The PDK used here is ASAP7 with modified .lib files: the timing, capacitance and power values were changed, while the .lef, .gds and wire RC files are unchanged. All results below are for the modified .lib, and differ from what the original PDK gives.

$ cat config.mk
export PLATFORM = asap7
export DESIGN_NAME = reg_file_writeback_arbiter
export DESIGN_NICKNAME = d
export VERILOG_FILES = /design/src/rtl/reg_file_writeback_arbiter.sv
export SDC_FILE = /design/constraint.sdc
export NUM_CORES = 1
export LEC_CHECK = 0
export BUFFER_PORTS_ARGS = -buffer_cell BUFx4_ASAP7_75t_R
export CAP_MARGIN = 5
export CORE_MARGIN = 1.2
export CORE_UTILIZATION = 27
export CORNER = WC
export CTS_BUF_LIST = BUFx4_ASAP7_75t_R
export DETAILED_ROUTE_END_ITERATION = 7
export GPL_ROUTABILITY_DRIVEN = 0
export SYNTH_ARGS = -nofsm -noshare
export SYNTH_HDL_FRONTEND = slang
export SYNTH_SLANG_ARGS = --single-unit
export WC_NLDM_LIB_FILES = /design/modified/asap7sc7p5t_AO_RVT_SS_nldm_211120.lib /design/modified/asap7sc7p5t_INVBUF_RVT_SS_nldm_220122.lib /design/modified/asap7sc7p5t_OA_RVT_SS_nldm_211120.lib /design/modified/asap7sc7p5t_SIMPLE_RVT_SS_nldm_211120.lib /design/modified/asap7sc7p5t_SEQ_RVT_SS_nldm_220123.lib
$ cat constraint.sdc
# times in ps, capacitances in fF
create_clock -name clk -period 670 [get_ports clk]
set_input_delay 0 -clock clk [delete_from_list [all_inputs] [get_ports clk]]
set_output_delay 0 -clock clk [all_outputs]
set_load 0.5 [all_outputs]
$ cat src/rtl/reg_file_writeback_arbiter.sv
// reg_file_writeback_arbiter: merges pipeline and buffered long-latency results onto the register file write port.
// Define OPT_WB_L_BYPASS_EN to let port-L results skip an empty FIFO when port A is idle.
module reg_file_writeback_arbiter #(
    parameter int NUM_REGS   = 16,
    parameter int DATA_WIDTH = 32,
    parameter int SEL_WIDTH  = 4,
    parameter int FIFO_DEPTH = 2
) (
    input  logic                  clk,
    input  logic                  rst,
    input  logic                  a_valid,
    input  logic [SEL_WIDTH-1:0]  a_sel,
    input  logic [DATA_WIDTH-1:0] a_data,
    input  logic                  l_valid,
    output logic                  l_ready,
    input  logic [SEL_WIDTH-1:0]  l_sel,
    input  logic [DATA_WIDTH-1:0] l_data,
    input  logic                  reserve_en,
    input  logic [SEL_WIDTH-1:0]  reserve_sel,
    output logic                  write_en,
    output logic [SEL_WIDTH-1:0]  write_sel,
    output logic [DATA_WIDTH-1:0] write_data,
    output logic [NUM_REGS-1:0]   pending,
    output logic                  err_overflow
);
    localparam int PW = $clog2(FIFO_DEPTH);
    logic [SEL_WIDTH-1:0]  f_sel  [FIFO_DEPTH];
    logic [DATA_WIDTH-1:0] f_data [FIFO_DEPTH];
    logic [PW-1:0]         wr_ptr, rd_ptr;
    logic [PW:0]           count;
    logic                  accept, pop, bypass, push, l_commit;
    logic [SEL_WIDTH-1:0]  commit_sel;
    logic [DATA_WIDTH-1:0] commit_data;
    logic [NUM_REGS-1:0]   ovf;

    assign l_ready = !rst && (count < (PW+1)'(FIFO_DEPTH));

    always_comb begin
        accept      = l_valid && l_ready;
        pop         = !a_valid && (count != '0);
`ifdef OPT_WB_L_BYPASS_EN
        bypass      = !a_valid && (count == '0) && accept;
`else
        bypass      = 1'b0;
`endif
        push        = accept && !bypass;
        l_commit    = pop || bypass;
        commit_sel  = pop ? f_sel[rd_ptr] : l_sel;
        commit_data = pop ? f_data[rd_ptr] : l_data;
    end

    always_ff @(posedge clk) begin
        if (rst) begin
            write_en     <= 1'b0;
            write_sel    <= '0;
            write_data   <= '0;
            wr_ptr       <= '0;
            rd_ptr       <= '0;
            count        <= '0;
            err_overflow <= 1'b0;
        end else begin
            write_en <= a_valid || l_commit;
            if (a_valid) begin
                write_sel  <= a_sel;
                write_data <= a_data;
            end else if (l_commit) begin
                write_sel  <= commit_sel;
                write_data <= commit_data;
            end
            if (push) wr_ptr <= wr_ptr + 1'b1;
            if (pop) rd_ptr <= rd_ptr + 1'b1;
            count <= count + {{PW{1'b0}}, push} - {{PW{1'b0}}, pop};
            if (|ovf) err_overflow <= 1'b1;
        end
    end

    // Storage needs no reset: the pointers and count define what is valid.
    always_ff @(posedge clk) begin
        if (push) begin
            f_sel[wr_ptr]  <= l_sel;
            f_data[wr_ptr] <= l_data;
        end
    end

    for (genvar i = 0; i < NUM_REGS; i++) begin : g_sb
        logic [1:0] cnt;
        logic       inc, dec;
        assign inc        = (i != 0) && reserve_en && (reserve_sel == SEL_WIDTH'(i));
        assign dec        = l_commit && (commit_sel == SEL_WIDTH'(i));
        assign ovf[i]     = inc && !dec && (cnt == 2'd3);
        assign pending[i] = (cnt != 2'd0);
        always_ff @(posedge clk) begin
            if (rst) cnt <= 2'd0;
            else if (inc && !dec && cnt != 2'd3) cnt <= cnt + 2'd1;
            else if (dec && !inc && cnt != 2'd0) cnt <= cnt - 2'd1;
        end
    end
endmodule

$ cat asap7_excerpts/config.mk
# Excerpt of asap7/config.mk
# A value set with ?= is a default, which the design's own settings replace.
export DONT_USE_CELLS          = *x1p*_ASAP7* *xp*_ASAP7*
export DONT_USE_CELLS          += SDF* ICG*
export PLACE_DENSITY ?= 0.60
export MIN_ROUTING_LAYER       ?= M2
export MIN_CLK_ROUTING_LAYER   ?= M4
export MAX_ROUTING_LAYER       ?= M7
$ cat asap7_excerpts/tech.lef
# Excerpt of asap7/lef/asap7_tech_1x_201209.lef
LAYER M2
  TYPE ROUTING ;
  DIRECTION HORIZONTAL ;
  WIDTH 0.018 ;
  PITCH 0.045 0.036 ;
END M2
LAYER M3
  TYPE ROUTING ;
  DIRECTION VERTICAL ;
  PITCH 0.036 ;
  WIDTH 0.018 ;
END M3
LAYER M4
  TYPE ROUTING ;
  DIRECTION HORIZONTAL ;
  PITCH 0.048 ;
  WIDTH 0.024 ;
END M4
LAYER M5
  TYPE ROUTING ;
  DIRECTION VERTICAL ;
  PITCH 0.048 ;
  WIDTH 0.024 ;
END M5
LAYER M6
  TYPE ROUTING ;
  DIRECTION HORIZONTAL ;
  PITCH 0.064 ;
  WIDTH 0.032 ;
END M6
LAYER M7
  TYPE ROUTING ;
  DIRECTION VERTICAL ;
  PITCH 0.064 ;
  WIDTH 0.032 ;
  TYPE ROUTING ;
  DIRECTION VERTICAL ;
END M7
# Excerpt of asap7/lef/asap7sc7p5t_28_R_1x_220121a.lef
SITE asap7sc7p5t
  CLASS CORE ;
  SIZE 0.054 BY 0.270 ;
END asap7sc7p5t
$ cat asap7_excerpts/setRC.tcl
# Excerpt of asap7/setRC.tcl
# kohm/um and fF/um, for estimates until the routed wires are extracted.
set_layer_rc -layer M2 -resistance 4.62311E-02 -capacitance 1.84542E-01
set_layer_rc -layer M3 -resistance 3.63251E-02 -capacitance 1.53955E-01
set_layer_rc -layer M4 -resistance 2.03083E-02 -capacitance 1.89434E-01
set_layer_rc -layer M5 -resistance 1.93005E-02 -capacitance 1.71593E-01
set_layer_rc -layer M6 -resistance 1.18619E-02 -capacitance 1.76146E-01
set_layer_rc -layer M7 -resistance 1.25311E-02 -capacitance 1.47030E-01
set_wire_rc -signal -resistance 3.23151E-02 -capacitance 1.73323E-01
set_wire_rc -clock -resistance 5.13971E-02 -capacitance 1.44549E-01
$ cat asap7_excerpts/modified/cells.lib
/* modified .lib: these are not the original PDK's values */
/* Excerpt of the modified library that the flow read. Cells: for some kinds of gate, the type with
   the most instances after synthesis. Some cells of the worst setup path after layout are included.
   Delay tables are given for some arcs of that path, cut to the rows and columns near its slews and
   loads. Of an arc's conditions, only those that set its delay on the path are kept. The other
   tables are samples, cut to their first index points. All files have the units and conditions of
   the first. Other cells, attributes and tables are omitted. */
/* /design/modified/asap7sc7p5t_AO_RVT_SS_nldm_211120.lib (modified) */
library (asap7sc7p5t_AO_RVT_SS_nldm_211120) {
  delay_model : table_lookup;
  capacitive_load_unit (1,ff);
  leakage_power_unit : "1pW";
  time_unit : "1ps";
  voltage_unit : "1V";
  nom_voltage : 0.63;
  lu_table_template (delay_template_7x7_x1) {
    variable_1 : input_net_transition;
    variable_2 : total_output_net_capacitance;
  }
  power_lut_template (power_template_7x7_x1) {
    variable_1 : input_transition_time;
    variable_2 : total_output_net_capacitance;
  }
  cell (AO21x1_ASAP7_75t_R) {
    area : 0.08748;
    leakage_power () {
      value : 2122.11;
    }
    pin (Y) {
      direction : output;
      function : "(A1 * A2) + (B)";
      max_capacitance : 46.08;
      timing () {
        related_pin : "B";
        timing_sense : positive_unate;
        timing_type : combinational;
        when : "(!A1 * A2)";
        cell_fall (delay_template_7x7_x1) {
          index_1 ("10, 20, 40");
          index_2 ("2.88, 5.76");
          values ( \
            "37.4428, 49.4714", \
            "39.3981, 51.428", \
            "43.3277, 55.3694" \
          );
        }
      }
      internal_power () {
        related_pin : "B";
        when : "(!A1 * !A2)";
        rise_power (power_template_7x7_x1) {
          index_1 ("5, 10, 20");
          index_2 ("0.72, 1.44, 2.88");
          values ( \
            "0.0817417, 0.0844232, 0.0864725", \
            "0.0793739, 0.0821592, 0.0844022", \
            "0.0750205, 0.0774849, 0.0802754" \
          );
        }
      }
    }
    pin (A1) {
      direction : input;
      capacitance : 0.658568;
    }
    pin (A2) {
      direction : input;
      capacitance : 0.676163;
    }
    pin (B) {
      direction : input;
      capacitance : 0.6773;
    }
  }
}
/* /design/modified/asap7sc7p5t_INVBUF_RVT_SS_nldm_220122.lib (modified) */
library (asap7sc7p5t_INVBUF_RVT_SS_nldm_211120) {
  lu_table_template (delay_template_7x7_x1) {
    variable_1 : input_net_transition;
    variable_2 : total_output_net_capacitance;
  }
  cell (BUFx2_ASAP7_75t_R) {
    area : 0.0729;
    leakage_power () {
      value : 3017.44;
    }
    pin (Y) {
      direction : output;
      function : "A";
      max_capacitance : 92.16;
      timing () {
        related_pin : "A";
        timing_sense : positive_unate;
        timing_type : combinational;
        cell_rise (delay_template_7x7_x1) {
          index_1 ("5, 10, 20");
          index_2 ("1.44, 2.88");
          values ( \
            "26.8478, 32.6753", \
            "28.9346, 34.7882", \
            "32.8867, 38.6874" \
          );
        }
      }
    }
    pin (A) {
      direction : input;
      capacitance : 0.63819;
    }
  }
  cell (INVx1_ASAP7_75t_R) {
    area : 0.04374;
    leakage_power () {
      value : 1089.02;
    }
    pin (Y) {
      direction : output;
      function : "!A";
      max_capacitance : 46.08;
      timing () {
        related_pin : "A";
        timing_sense : negative_unate;
        timing_type : combinational;
        cell_rise (delay_template_7x7_x1) {
          index_1 ("5, 10");
          index_2 ("0.72, 1.44");
          values ( \
            "8.94243, 13.161", \
            "10.535, 14.7826" \
          );
        }
      }
    }
    pin (A) {
      direction : input;
      capacitance : 0.879724;
    }
  }
}
/* /design/modified/asap7sc7p5t_OA_RVT_SS_nldm_211120.lib (modified) */
library (asap7sc7p5t_OA_RVT_SS_nldm_211120) {
  lu_table_template (delay_template_7x7_x1) {
    variable_1 : input_net_transition;
    variable_2 : total_output_net_capacitance;
  }
  cell (OA211x2_ASAP7_75t_R) {
    area : 0.11664;
    leakage_power () {
      value : 5230.2;
    }
    pin (Y) {
      direction : output;
      function : "(A1 * B * C) + (A2 * B * C)";
      max_capacitance : 92.16;
      timing () {
        related_pin : "A1";
        timing_sense : positive_unate;
        timing_type : combinational;
        cell_rise (delay_template_7x7_x1) {
          index_1 ("5, 10, 20");
          index_2 ("1.44, 2.88");
          values ( \
            "52.9675, 62.1018", \
            "54.91, 64.0219", \
            "59.0558, 68.1943" \
          );
        }
      }
    }
    pin (A1) {
      direction : input;
      capacitance : 0.443468;
    }
    pin (A2) {
      direction : input;
      capacitance : 0.471775;
    }
    pin (B) {
      direction : input;
      capacitance : 0.357643;
    }
    pin (C) {
      direction : input;
      capacitance : 0.367653;
    }
  }
}
/* /design/modified/asap7sc7p5t_SIMPLE_RVT_SS_nldm_211120.lib (modified) */
library (asap7sc7p5t_SIMPLE_RVT_SS_nldm_211120) {
  lu_table_template (delay_template_7x7_x1) {
    variable_1 : input_net_transition;
    variable_2 : total_output_net_capacitance;
  }
  power_lut_template (power_template_7x7_x1) {
    variable_1 : input_transition_time;
    variable_2 : total_output_net_capacitance;
  }
  cell (AND2x2_ASAP7_75t_R) {
    area : 0.08748;
    leakage_power () {
      value : 4449.17;
    }
    pin (Y) {
      direction : output;
      function : "(A * B)";
      max_capacitance : 92.16;
    }
    pin (A) {
      direction : input;
      capacitance : 0.55042;
    }
    pin (B) {
      direction : input;
      capacitance : 0.603177;
    }
  }
  cell (AND3x1_ASAP7_75t_R) {
    area : 0.08748;
    pin (Y) {
      direction : output;
      function : "(A * B * C)";
      max_capacitance : 46.08;
      timing () {
        related_pin : "B";
        timing_sense : positive_unate;
        timing_type : combinational;
        cell_fall (delay_template_7x7_x1) {
          index_1 ("80, 160");
          index_2 ("0.72, 1.44");
          values ( \
            "45.7418, 50.5331", \
            "57.4717, 62.7156" \
          );
        }
      }
    }
    pin (A) {
      direction : input;
      capacitance : 0.674862;
    }
    pin (B) {
      direction : input;
      capacitance : 0.628694;
    }
    pin (C) {
      direction : input;
      capacitance : 0.627722;
    }
  }
  cell (NAND2x1_ASAP7_75t_R) {
    area : 0.08748;
    leakage_power () {
      value : 1784.83;
    }
    pin (Y) {
      direction : output;
      function : "(!A) + (!B)";
      max_capacitance : 46.08;
      timing () {
        related_pin : "A";
        timing_sense : negative_unate;
        timing_type : combinational;
        cell_rise (delay_template_7x7_x1) {
          index_1 ("5, 10, 20");
          index_2 ("0.72, 1.44");
          values ( \
            "13.1337, 17.2982", \
            "14.5763, 18.7766", \
            "17.6803, 21.8551" \
          );
        }
      }
    }
    pin (A) {
      direction : input;
      capacitance : 1.25786;
    }
    pin (B) {
      direction : input;
      capacitance : 1.25724;
    }
  }
  cell (NOR2x1_ASAP7_75t_R) {
    area : 0.08748;
    leakage_power () {
      value : 2123.47;
    }
    pin (Y) {
      direction : output;
      function : "(!A * !B)";
      max_capacitance : 46.08;
      timing () {
        related_pin : "A";
        timing_sense : negative_unate;
        timing_type : combinational;
        cell_rise (delay_template_7x7_x1) {
          index_1 ("5, 10, 20");
          index_2 ("0.72, 1.44, 2.88");
          values ( \
            "15.6181, 20.8262, 31.1287", \
            "17.446, 22.6928, 33.0376", \
            "20.6105, 25.8964, 36.3042" \
          );
        }
      }
      internal_power () {
        related_pin : "B";
        rise_power (power_template_7x7_x1) {
          index_1 ("5, 10, 20");
          index_2 ("0.72, 1.44");
          values ( \
            "0.159366, 0.161685", \
            "0.155093, 0.157875", \
            "0.151646, 0.153909" \
          );
        }
      }
    }
    pin (A) {
      direction : input;
      capacitance : 1.02482;
    }
    pin (B) {
      direction : input;
      capacitance : 1.04166;
    }
  }
  cell (OR3x1_ASAP7_75t_R) {
    area : 0.08748;
    leakage_power () {
      value : 1514.19;
    }
    pin (Y) {
      direction : output;
      function : "(A) + (B) + (C)";
      max_capacitance : 46.08;
      timing () {
        related_pin : "B";
        timing_sense : positive_unate;
        timing_type : combinational;
        cell_fall (delay_template_7x7_x1) {
          index_1 ("40, 80");
          index_2 ("0.72, 1.44");
          values ( \
            "63.4642, 70.4931", \
            "72.9875, 80.2989" \
          );
        }
      }
      timing () {
        related_pin : "C";
        timing_sense : positive_unate;
        timing_type : combinational;
        cell_fall (delay_template_7x7_x1) {
          index_1 ("10, 20");
          index_2 ("0.72, 1.44");
          values ( \
            "56.2397, 63.2621", \
            "58.788, 65.7997" \
          );
        }
      }
    }
    pin (A) {
      direction : input;
      capacitance : 0.58213;
    }
    pin (B) {
      direction : input;
      capacitance : 0.541557;
    }
    pin (C) {
      direction : input;
      capacitance : 0.542109;
    }
  }
  cell (OR4x1_ASAP7_75t_R) {
    area : 0.10206;
    pin (Y) {
      direction : output;
      function : "(A) + (B) + (C) + (D)";
      max_capacitance : 46.08;
      timing () {
        related_pin : "D";
        timing_sense : positive_unate;
        timing_type : combinational;
        cell_fall (delay_template_7x7_x1) {
          index_1 ("20, 40");
          index_2 ("2.88, 5.76");
          values ( \
            "96.6699, 117.904", \
            "100.716, 121.95" \
          );
        }
      }
    }
    pin (A) {
      direction : input;
      capacitance : 0.587227;
    }
    pin (B) {
      direction : input;
      capacitance : 0.540473;
    }
    pin (C) {
      direction : input;
      capacitance : 0.536204;
    }
    pin (D) {
      direction : input;
      capacitance : 0.556443;
    }
  }
  cell (XNOR2x2_ASAP7_75t_R) {
    area : 0.16038;
    leakage_power () {
      value : 5346.33;
    }
    pin (Y) {
      direction : output;
      function : "(A * B) + (!A * !B)";
      max_capacitance : 92.16;
      timing () {
        related_pin : "A";
        timing_sense : positive_unate;
        timing_type : combinational;
        when : "B";
        cell_rise (delay_template_7x7_x1) {
          index_1 ("5, 10, 20");
          index_2 ("1.44, 2.88, 5.76");
          values ( \
            "40.9269, 48.48, 61.5304", \
            "42.6254, 50.1811, 63.2328", \
            "45.973, 53.5149, 66.5706" \
          );
        }
      }
    }
    pin (A) {
      direction : input;
      capacitance : 1.37133;
    }
    pin (B) {
      direction : input;
      capacitance : 1.30536;
    }
  }
}
/* /design/modified/asap7sc7p5t_SEQ_RVT_SS_nldm_220123.lib (modified) */
library (asap7sc7p5t_SEQ_RVT_SS_nldm_220123) {
  lu_table_template (delay_template_7x7) {
    variable_1 : input_net_transition;
    variable_2 : total_output_net_capacitance;
  }
  power_lut_template (passive_power_template_7x1) {
    variable_1 : input_transition_time;
  }
  cell (DFFHQNx1_ASAP7_75t_R) {
    area : 0.2916;
    leakage_power () {
      value : 4187.16;
    }
    pin (QN) {
      direction : output;
      function : "IQN";
      max_capacitance : 46.08;
    }
    pin (CLK) {
      direction : input;
      capacitance : 0.495768;
      internal_power () {
        when : "(!D * !QN)";
        fall_power (passive_power_template_7x1) {
          index_1 ("5, 10, 20");
          values ( \
            "0.532536, 0.530055, 0.52522" \
          );
        }
      }
    }
    pin (D) {
      direction : input;
      capacitance : 0.582446;
    }
    ff (IQN,IQNN) {
      clocked_on : "CLK";
      next_state : "!D";
    }
  }
  cell (DFFHQNx3_ASAP7_75t_R) {
    area : 0.32076;
    pin (QN) {
      direction : output;
      function : "IQN";
      max_capacitance : 92.16;
      timing () {
        related_pin : "CLK";
        timing_sense : non_unate;
        timing_type : rising_edge;
        cell_fall (delay_template_7x7) {
          index_1 ("20, 40, 80");
          index_2 ("5.76, 11.52");
          values ( \
            "136.027, 155.857", \
            "143.451, 163.277", \
            "154.891, 174.713" \
          );
        }
      }
    }
    pin (CLK) {
      direction : input;
      capacitance : 0.496696;
    }
    pin (D) {
      direction : input;
      capacitance : 0.582794;
    }
    ff (IQN,IQNN) {
      clocked_on : "CLK";
      next_state : "!D";
    }
  }
}
# results with the modified .lib
* After elaboration in Yosys (flattened, before gate mapping)
Memory sizes are Yosys's and may differ from the RTL's. A register that Yosys moved wholly into a read port is not among the register bits.
Cells that the tools add are included.
** Word-level totals
- Bits in registers :: 74
- Bits in latches :: 0
- RAM bits :: 72
- ROM bits :: 0
- Bits of input ports :: 81
- Word-level logic and storage cells :: 340
- Memories :: 2
** Memories
- f_data :: words 2, width 32, rd ports 1, clocked after memory_dff 1, write ports 1, line 28 : logic [DATA_WIDTH-1:0] f_data [FIFO_DEPTH];
- f_sel :: words 2, width 4, rd ports 1, clocked after memory_dff 1, write ports 1, line 27 : logic [SEL_WIDTH-1:0] f_sel [FIFO_DEPTH];
** Operators by class
- $add $sub $neg :: 35
- Multiply operators :: 0
- Divide/modulo/power cells :: 0
- $lt $le $gt $ge :: 1
- Equal/unequal tests :: 60
- Shift-type cells :: 0
- Mux-type cells :: 41
- Bitwise operators :: 0
- Reductions and logical operators :: 178
** Operators by type and width (number)
- $logic_and A1 B1 Y1 :: 110
- $reduce_bool A2 Y1 :: 33
- $eq A4 B4 Y1 const B :: 16
- $mux W32 :: 2
- $mux W2 :: 30
- $eq A4 B3 Y1 const B :: 8
- $logic_not A1 Y1 :: 32
- $sub A2 B1 Y2 const B :: 16
- $add A2 B1 Y2 const B :: 15
- $eq A2 B2 Y1 const B :: 15
- $ne A2 B2 Y1 const B :: 15
- $eq A4 B2 Y1 const B :: 4
- $reduce_or A15 Y1 :: 1
- $mux W4 :: 3
- $eq A4 B1 Y1 const B :: 2
- $mux W1 :: 6
- $logic_not A4 Y1 :: 1
- $add A1 B1 Y1 const B :: 2
- $add A2 B1 Y2 :: 1
- $lt A2 B2 Y1 const B :: 1
- $sub A2 B1 Y2 :: 1
- $logic_or A1 B1 Y1 :: 1

* Depth between registers and ports, before layout
- Depth in word-level cells :: 9
- Gate-level depth with buffers :: 9

* Worst setup path before layout
OpenSTA, ideal clock, no wires.
- Kind :: register -> register
- From :: register count[0]
- To :: register err_overflow
- Library setup time :: 32.0 ps
- Arrival time :: 533.9 ps
- Setup slack :: 104.2 ps
- Cell stages (with the launch flop) :: 8
- Period minus slack after synthesis :: 565.8 ps
- Path through :: DFFHQNx1 AOI21x1 OA211x2 AND5x1 OR2x2 OA33x2 AND5x1 AOI21x1
** Between the ends
- Word-level cells in the longest chain between the ends :: 9
- Elaborated cells on any way between the ends :: 79
** RTL lines
- start, declared :: line 30 : logic [PW:0] count;
- start signal, assigned :: line 72 : count <= count + {{PW{1'b0}}, push} - {{PW{1'b0}}, pop};
- $reduce_bool A2 Y1 * :: line 40 : pop = !a_valid && (count != '0);
- $logic_and A1 B1 Y1 * :: line 40
- $mux W4 :: line 48 : commit_sel = pop ? f_sel[rd_ptr] : l_sel;
- $eq A4 B1 Y1 (tied with other cells) :: line 89 : assign dec = l_commit && (commit_sel == SEL_WIDTH'(i));
- $logic_and A1 B1 Y1 :: line 89
- $logic_not A1 Y1 :: line 90 : assign ovf[i] = inc && !dec && (cnt == 2'd3);
- $logic_and A1 B1 Y1 (2 in series) :: line 90
- $reduce_or A15 Y1 * :: line 73 : if (|ovf) err_overflow <= 1'b1;
- end signal, assigned :: line 60 : err_overflow <= 1'b0;
- end signal, assigned :: line 73
- end, declared :: line 24 : output logic err_overflow
Mark *: on every way between the ends. The rest lies on a longest branch, timed or not.
A chain may end at the register's enable or synchronous reset.

* The excerpt's cells in the synthesized netlist
** Instances and area
- DFFHQNx1 :: number 147, area 42.865 um^2
- AO21x1 :: number 123, area 10.760 um^2
- NOR2x1 :: number 122, area 10.673 um^2
- INVx1 :: number 113, area 4.943 um^2
- NAND2x1 :: number 63, area 5.511 um^2
- BUFx2 :: number 63, area 4.593 um^2
- OA211x2 :: number 48, area 5.599 um^2
- OR3x1 :: number 48, area 4.199 um^2
- AND2x2 :: number 42, area 3.674 um^2
- AND3x1 :: number 23, area 2.012 um^2
- OR4x1 :: number 6, area 0.612 um^2
- XNOR2x2 :: number 3, area 0.481 um^2
- types not in the excerpt (17) :: number 106, area 13.005 um^2
- total :: number 907, area 108.927 um^2

* Worst setup path after layout, arc by arc
With extracted wires. A load is pins plus wire; the timer also models wire resistance, so a delay can differ from the table's value at that load.
** Start of the path
- Kind :: register -> register
- Clock arrival at the launching flip-flop :: 135.4 ps
** Arcs
- DFFHQNx3 :: arc CLK -> QN, edge in and out rise -> fall, input wire delay 0.0 ps, input slew 45.9 ps, fanout 13, load 10.71 fF, cell delay 161.7 ps
- AND2x2 :: arc B -> Y, edge in and out fall -> fall, input wire delay 0.7 ps, input slew 91.4 ps, fanout 2, load 2.24 fF, cell delay 63.2 ps
- AO21x1 :: arc B -> Y, edge in and out fall -> fall, input wire delay 0.2 ps, input slew 24.7 ps, fanout 6, load 4.78 fF, cell delay 48.0 ps
- OR3x1 :: arc B -> Y, edge in and out fall -> fall, input wire delay 0.4 ps, input slew 48.1 ps, fanout 2, load 1.25 fF, cell delay 70.6 ps
- OR4x1 :: arc D -> Y, edge in and out fall -> fall, input wire delay 0.1 ps, input slew 31.5 ps, fanout 5, load 5.21 fF, cell delay 115.8 ps
- AND3x1 :: arc B -> Y, edge in and out fall -> fall, input wire delay 0.6 ps, input slew 90.1 ps, fanout 1, load 0.65 fF, cell delay 46.7 ps
- OR3x1 :: arc C -> Y, edge in and out fall -> fall, input wire delay 0.1 ps, input slew 15.7 ps, fanout 1, load 1.22 fF, cell delay 62.5 ps
- AOI21x1 :: arc A2 -> Y, edge in and out fall -> rise, input wire delay 0.1 ps, input slew 32.0 ps, fanout 1, load 0.64 fF, cell delay 17.1 ps
** At the end point
- Arrival time :: 723.2 ps
- Required time :: 781.3 ps
- Setup slack :: 58.1 ps

# results with the modified .lib
==> impl_results.md <==
- Via count: 9,218
- Fmax: 1.634 GHz
- Static leakage: 2968 nW
- Initial Util: 0.2759
- R2R cell count: 7
- Post-CTS sizing: 0
- Pins Over Slew Limit: 0
- R2r endpoint: g_sb[7].cnt[0]
- Worst-case clock buffer depth: 2
- First-pass GRT wire length: 4244 µm
- Status: completed
- Cell Chain, Critical Path: AND2x2 -> AO21x1 -> OR3x1 -> OR4x1 -> AND3x1 -> OR3x1 -> AOI21x1
- Ports: 136
- Accumulated negative setup slack: 0 ps
- WL per Instance: 1.849 µm
- Clock Pin Slew Worst Setup and Hold Paths: 49 ps
- Final wirelength: 2722 µm
- Combinational share of power: 0.302
- Max_cap viols: 0
- Synth warn: 1
- Clock sinks: 147
- Final min period: 611.9 ps
- CP Class: flop to flop
- CP max FO: 13
- Number of setup buffers added after CTS: 0
- Die height: 22.49 µm
- Hold EP: g_sb[0].cnt[0]
- NetSw: 0.2052 mW
- Hold Crit Depth: 5
- Post-Syn Area: 108.9 µm²
- Skew-Pair Late Insertion Delay: 139 ps
- Crit path top cell by count: OR3x1
- CTS Buf Count: 17
- Critical Path Max Stage Delay: 162 ps
- Row Count: 73
- Clock power share: 0.205
- Fillers: 1,913
- Clock tree from TritonCTS: built
- Crit end category: flop
- Worst vdd rail ir drop: 1.475 mV
- Vias per cell: 6.262
- Skew final: 13.69 ps
- GR Overflow Total: 0
- PD cells: 4657 nW/µm²
- CP required: 781 ps
- Final HPWL DP: 1846 µm
- Min-delay src: rst
- Area Growth Syn to Fin: 36.15%
- Crit-path slowest cell: DFFHQNx3
- GRT Resource Usage Total: 0.06476
- Sw frac: 0.2971
- CP startpoint kind: flop
- Sequential share of power: 0.493
- # diodes: 0
- Unique cell type count in the Yosys netlist: 29
- Least-Margin Pin Slew: 246.1 ps
- Nets: 1,394
- Normalized max-slew margin: 0.2309
- Core box area: 394.9 µm²
- Seq/Total Area, Yosys: 0.3935
- Hold Violations, Final: 0
- Vias in the first global route: 8,628
- Int Pwr: 0.4826 mW
- IO Port Bufs: 135
- WHS: 3.284 ps
- Yosys reg bits: 147
- Ys flop type: DFFHQNx1
- Die area: 505.6 µm²
- Storage cell area: 42.89 µm²
- Final setup violation count: 0
- Initial DRT Pass Iterations: 4
- Area of the multi-input gates: 55.89 µm²
- Post-synth net total: 988
- Largest net degree at the start of global routing: 65
- Period Utilization, post-route: 0.9133
- Async SR Flop Fraction: 0
- Share of layout cells above drive strength 1: 0.4766
- CTS Root Cell: BUFx4
- Critical path arrival: 723 ps
- DR iter-0 viols: 214
- Detail Route Antenna Nets: 0
- Unrepaired setup endpoints after global routing: no
- Mapped Cells: 907
- Die Width: 22.49 µm
- DRC Markers: 0
- Hold WC Path Type: input port to flop
- Reg2Reg Setup Slack: 58 ps
- Synthesized area per cell: 0.1201 µm²
- # H-tree levels: 4
-- cell type report --
type,count,share of cell area
clock buffer,18,0.01239
clock inverter,14,0.007373
inverter,113,0.03343
multi-input combinational,578,0.3768
sequential,147,0.2892
tap,146,0.02871
timing repair buffer,456,0.2521
-- cells in the final DEF, fill, tap and decap left out, types with 3 or more instances in the layout --
cell type,Yosys,layout
OA211x2,48,48
AOI21x1,23,23
DFFHQNx1,147,146
XNOR2x2,3,3
AND3x1,23,23
OR3x1,48,48
BUFx2,63,317
AO21x1,123,123
OR4x1,6,6
INVx4,0,5
OAI21x1,6,6
OA21x2,14,14
BUFx4,0,153
INVx2,0,5
AND2x2,42,42
AOI211x1,4,4
INVx5,0,3
NOR2x1,122,122
OA222x2,11,11
AND5x1,6,6
INVx1,113,113
OR2x2,16,16
NAND2x1,63,63
OA33x2,5,5
AND4x1,6,6
-- critical path, delay by kind of cell, from the launching register on --
family	cells	cell delay [ps]
flip-flops	1	162
AO/OA/AOI/OAI	2	65
AND/OR/NAND/NOR	5	359
-- power groups by stage --
stage	clock, mW	sequential (mW)	combinational, mW
finish	0.142	0.340	0.209
global route	0.151	0.343	0.220
CTS	0.145	0.340	0.201
detailed placement	0	0.351	0.163
global placement	0	0.350	0.162
floorplan	0	0.348	0.133
-- flip-flops by register name, indices dropped and copies added, names as in the netlist, named ones only --
register and count:
wr_ptr 1, write_sel 4, write_en 1, f_sel 8, rd_ptr 1, err_overflow 1
count 2, f_data 64, g_sb.cnt 32, write_data 32
-- synth_stat cells, drive strengths merged, types with 5 or more instances --
| library cell | number | area, µm² |
|---|---|---|
| OA211 | 48 | 5.599 |
| AND2 | 42 | 3.674 |
| BUF | 69 | 5.234 |
| OR3 | 48 | 4.199 |
| AND3 | 23 | 2.012 |
| OA222 | 11 | 1.925 |
| DFFHQN | 147 | 42.87 |
| OA21 | 14 | 1.429 |
| AND4 | 6 | 0.6124 |
| NOR2 | 122 | 10.67 |
| OA33 | 5 | 0.7290 |
| AO21 | 123 | 10.76 |
| NAND2 | 63 | 5.511 |
| AOI21 | 23 | 2.683 |
| INV | 113 | 4.943 |
| AND5 | 6 | 0.6998 |
| OR2 | 16 | 1.400 |
| OAI21 | 6 | 0.6998 |
| OR4 | 6 | 0.6124 |
-- metrics by stage --
stage	setup slack, ps	std cells	cell area (µm²)	util	power, mW
6_report	58.11	1472	148.3	0.3756	0.6907
5_1_grt	46.34	1472	148.3	0.3756	0.7143
4_1_cts	61.03	1404	143.4	0.3630	0.6858
3_5_place_dp	70.75	1136	123.2	0.3120	0.5135
3_3_place_gp	72.59	1136	123.2	0.3120	0.5128
2_1_floorplan	104.2	907	108.9	-	0.4808
-- repair_timing --
| action | 4_1_cts | 5_1_grt |
|---|---|---|
| endpoints found under the setup margin | 0 | 0 |
| hold endpoints to repair | 129 | 28 |
| hold buffers | 236 | 68 |
-- kinds of logic (layout without fill, tap and decap cells) --
group / Yosys count / count (layout) / share of synthesized area
compound gates: 242 / 242 / 0.2373
flops: 147 / 147 / 0.3935
buf+inv: 182 / 601 / 0.09343
xor+xnor: 3 / 3 / 0.004417
simple gates: 333 / 333 / 0.2713
-- worst max-delay path by stage --
| stage | startpoint | end | depth (start not counted) |
|---|---|---|---|
| detailed placement | flop | g_sb[7].cnt[0] | 7 |
| CTS | flop | g_sb[7].cnt[0] | 7 |
| global route | flop | g_sb[7].cnt[0] | 7 |
| global placement | flop | g_sb[7].cnt[0] | 7 |
| finish | flop | g_sb[7].cnt[0] | 7 |
| floorplan | count[0] | err_overflow | 7 |
-- metal layers --
layer | part of all wire | wire length [µm] | GRT usage
M4 | 0.077 | 209 | 0.02269
M2 | 0.42 | 1147 | 0.1504
M5 | 0.029 | 78 | 0.01726
M3 | 0.47 | 1286 | 0.1253
M6 | 0 | 0 | 0
M7 | 0 | 0 | 0
Note: power is estimated with default switching activity, not from simulation.
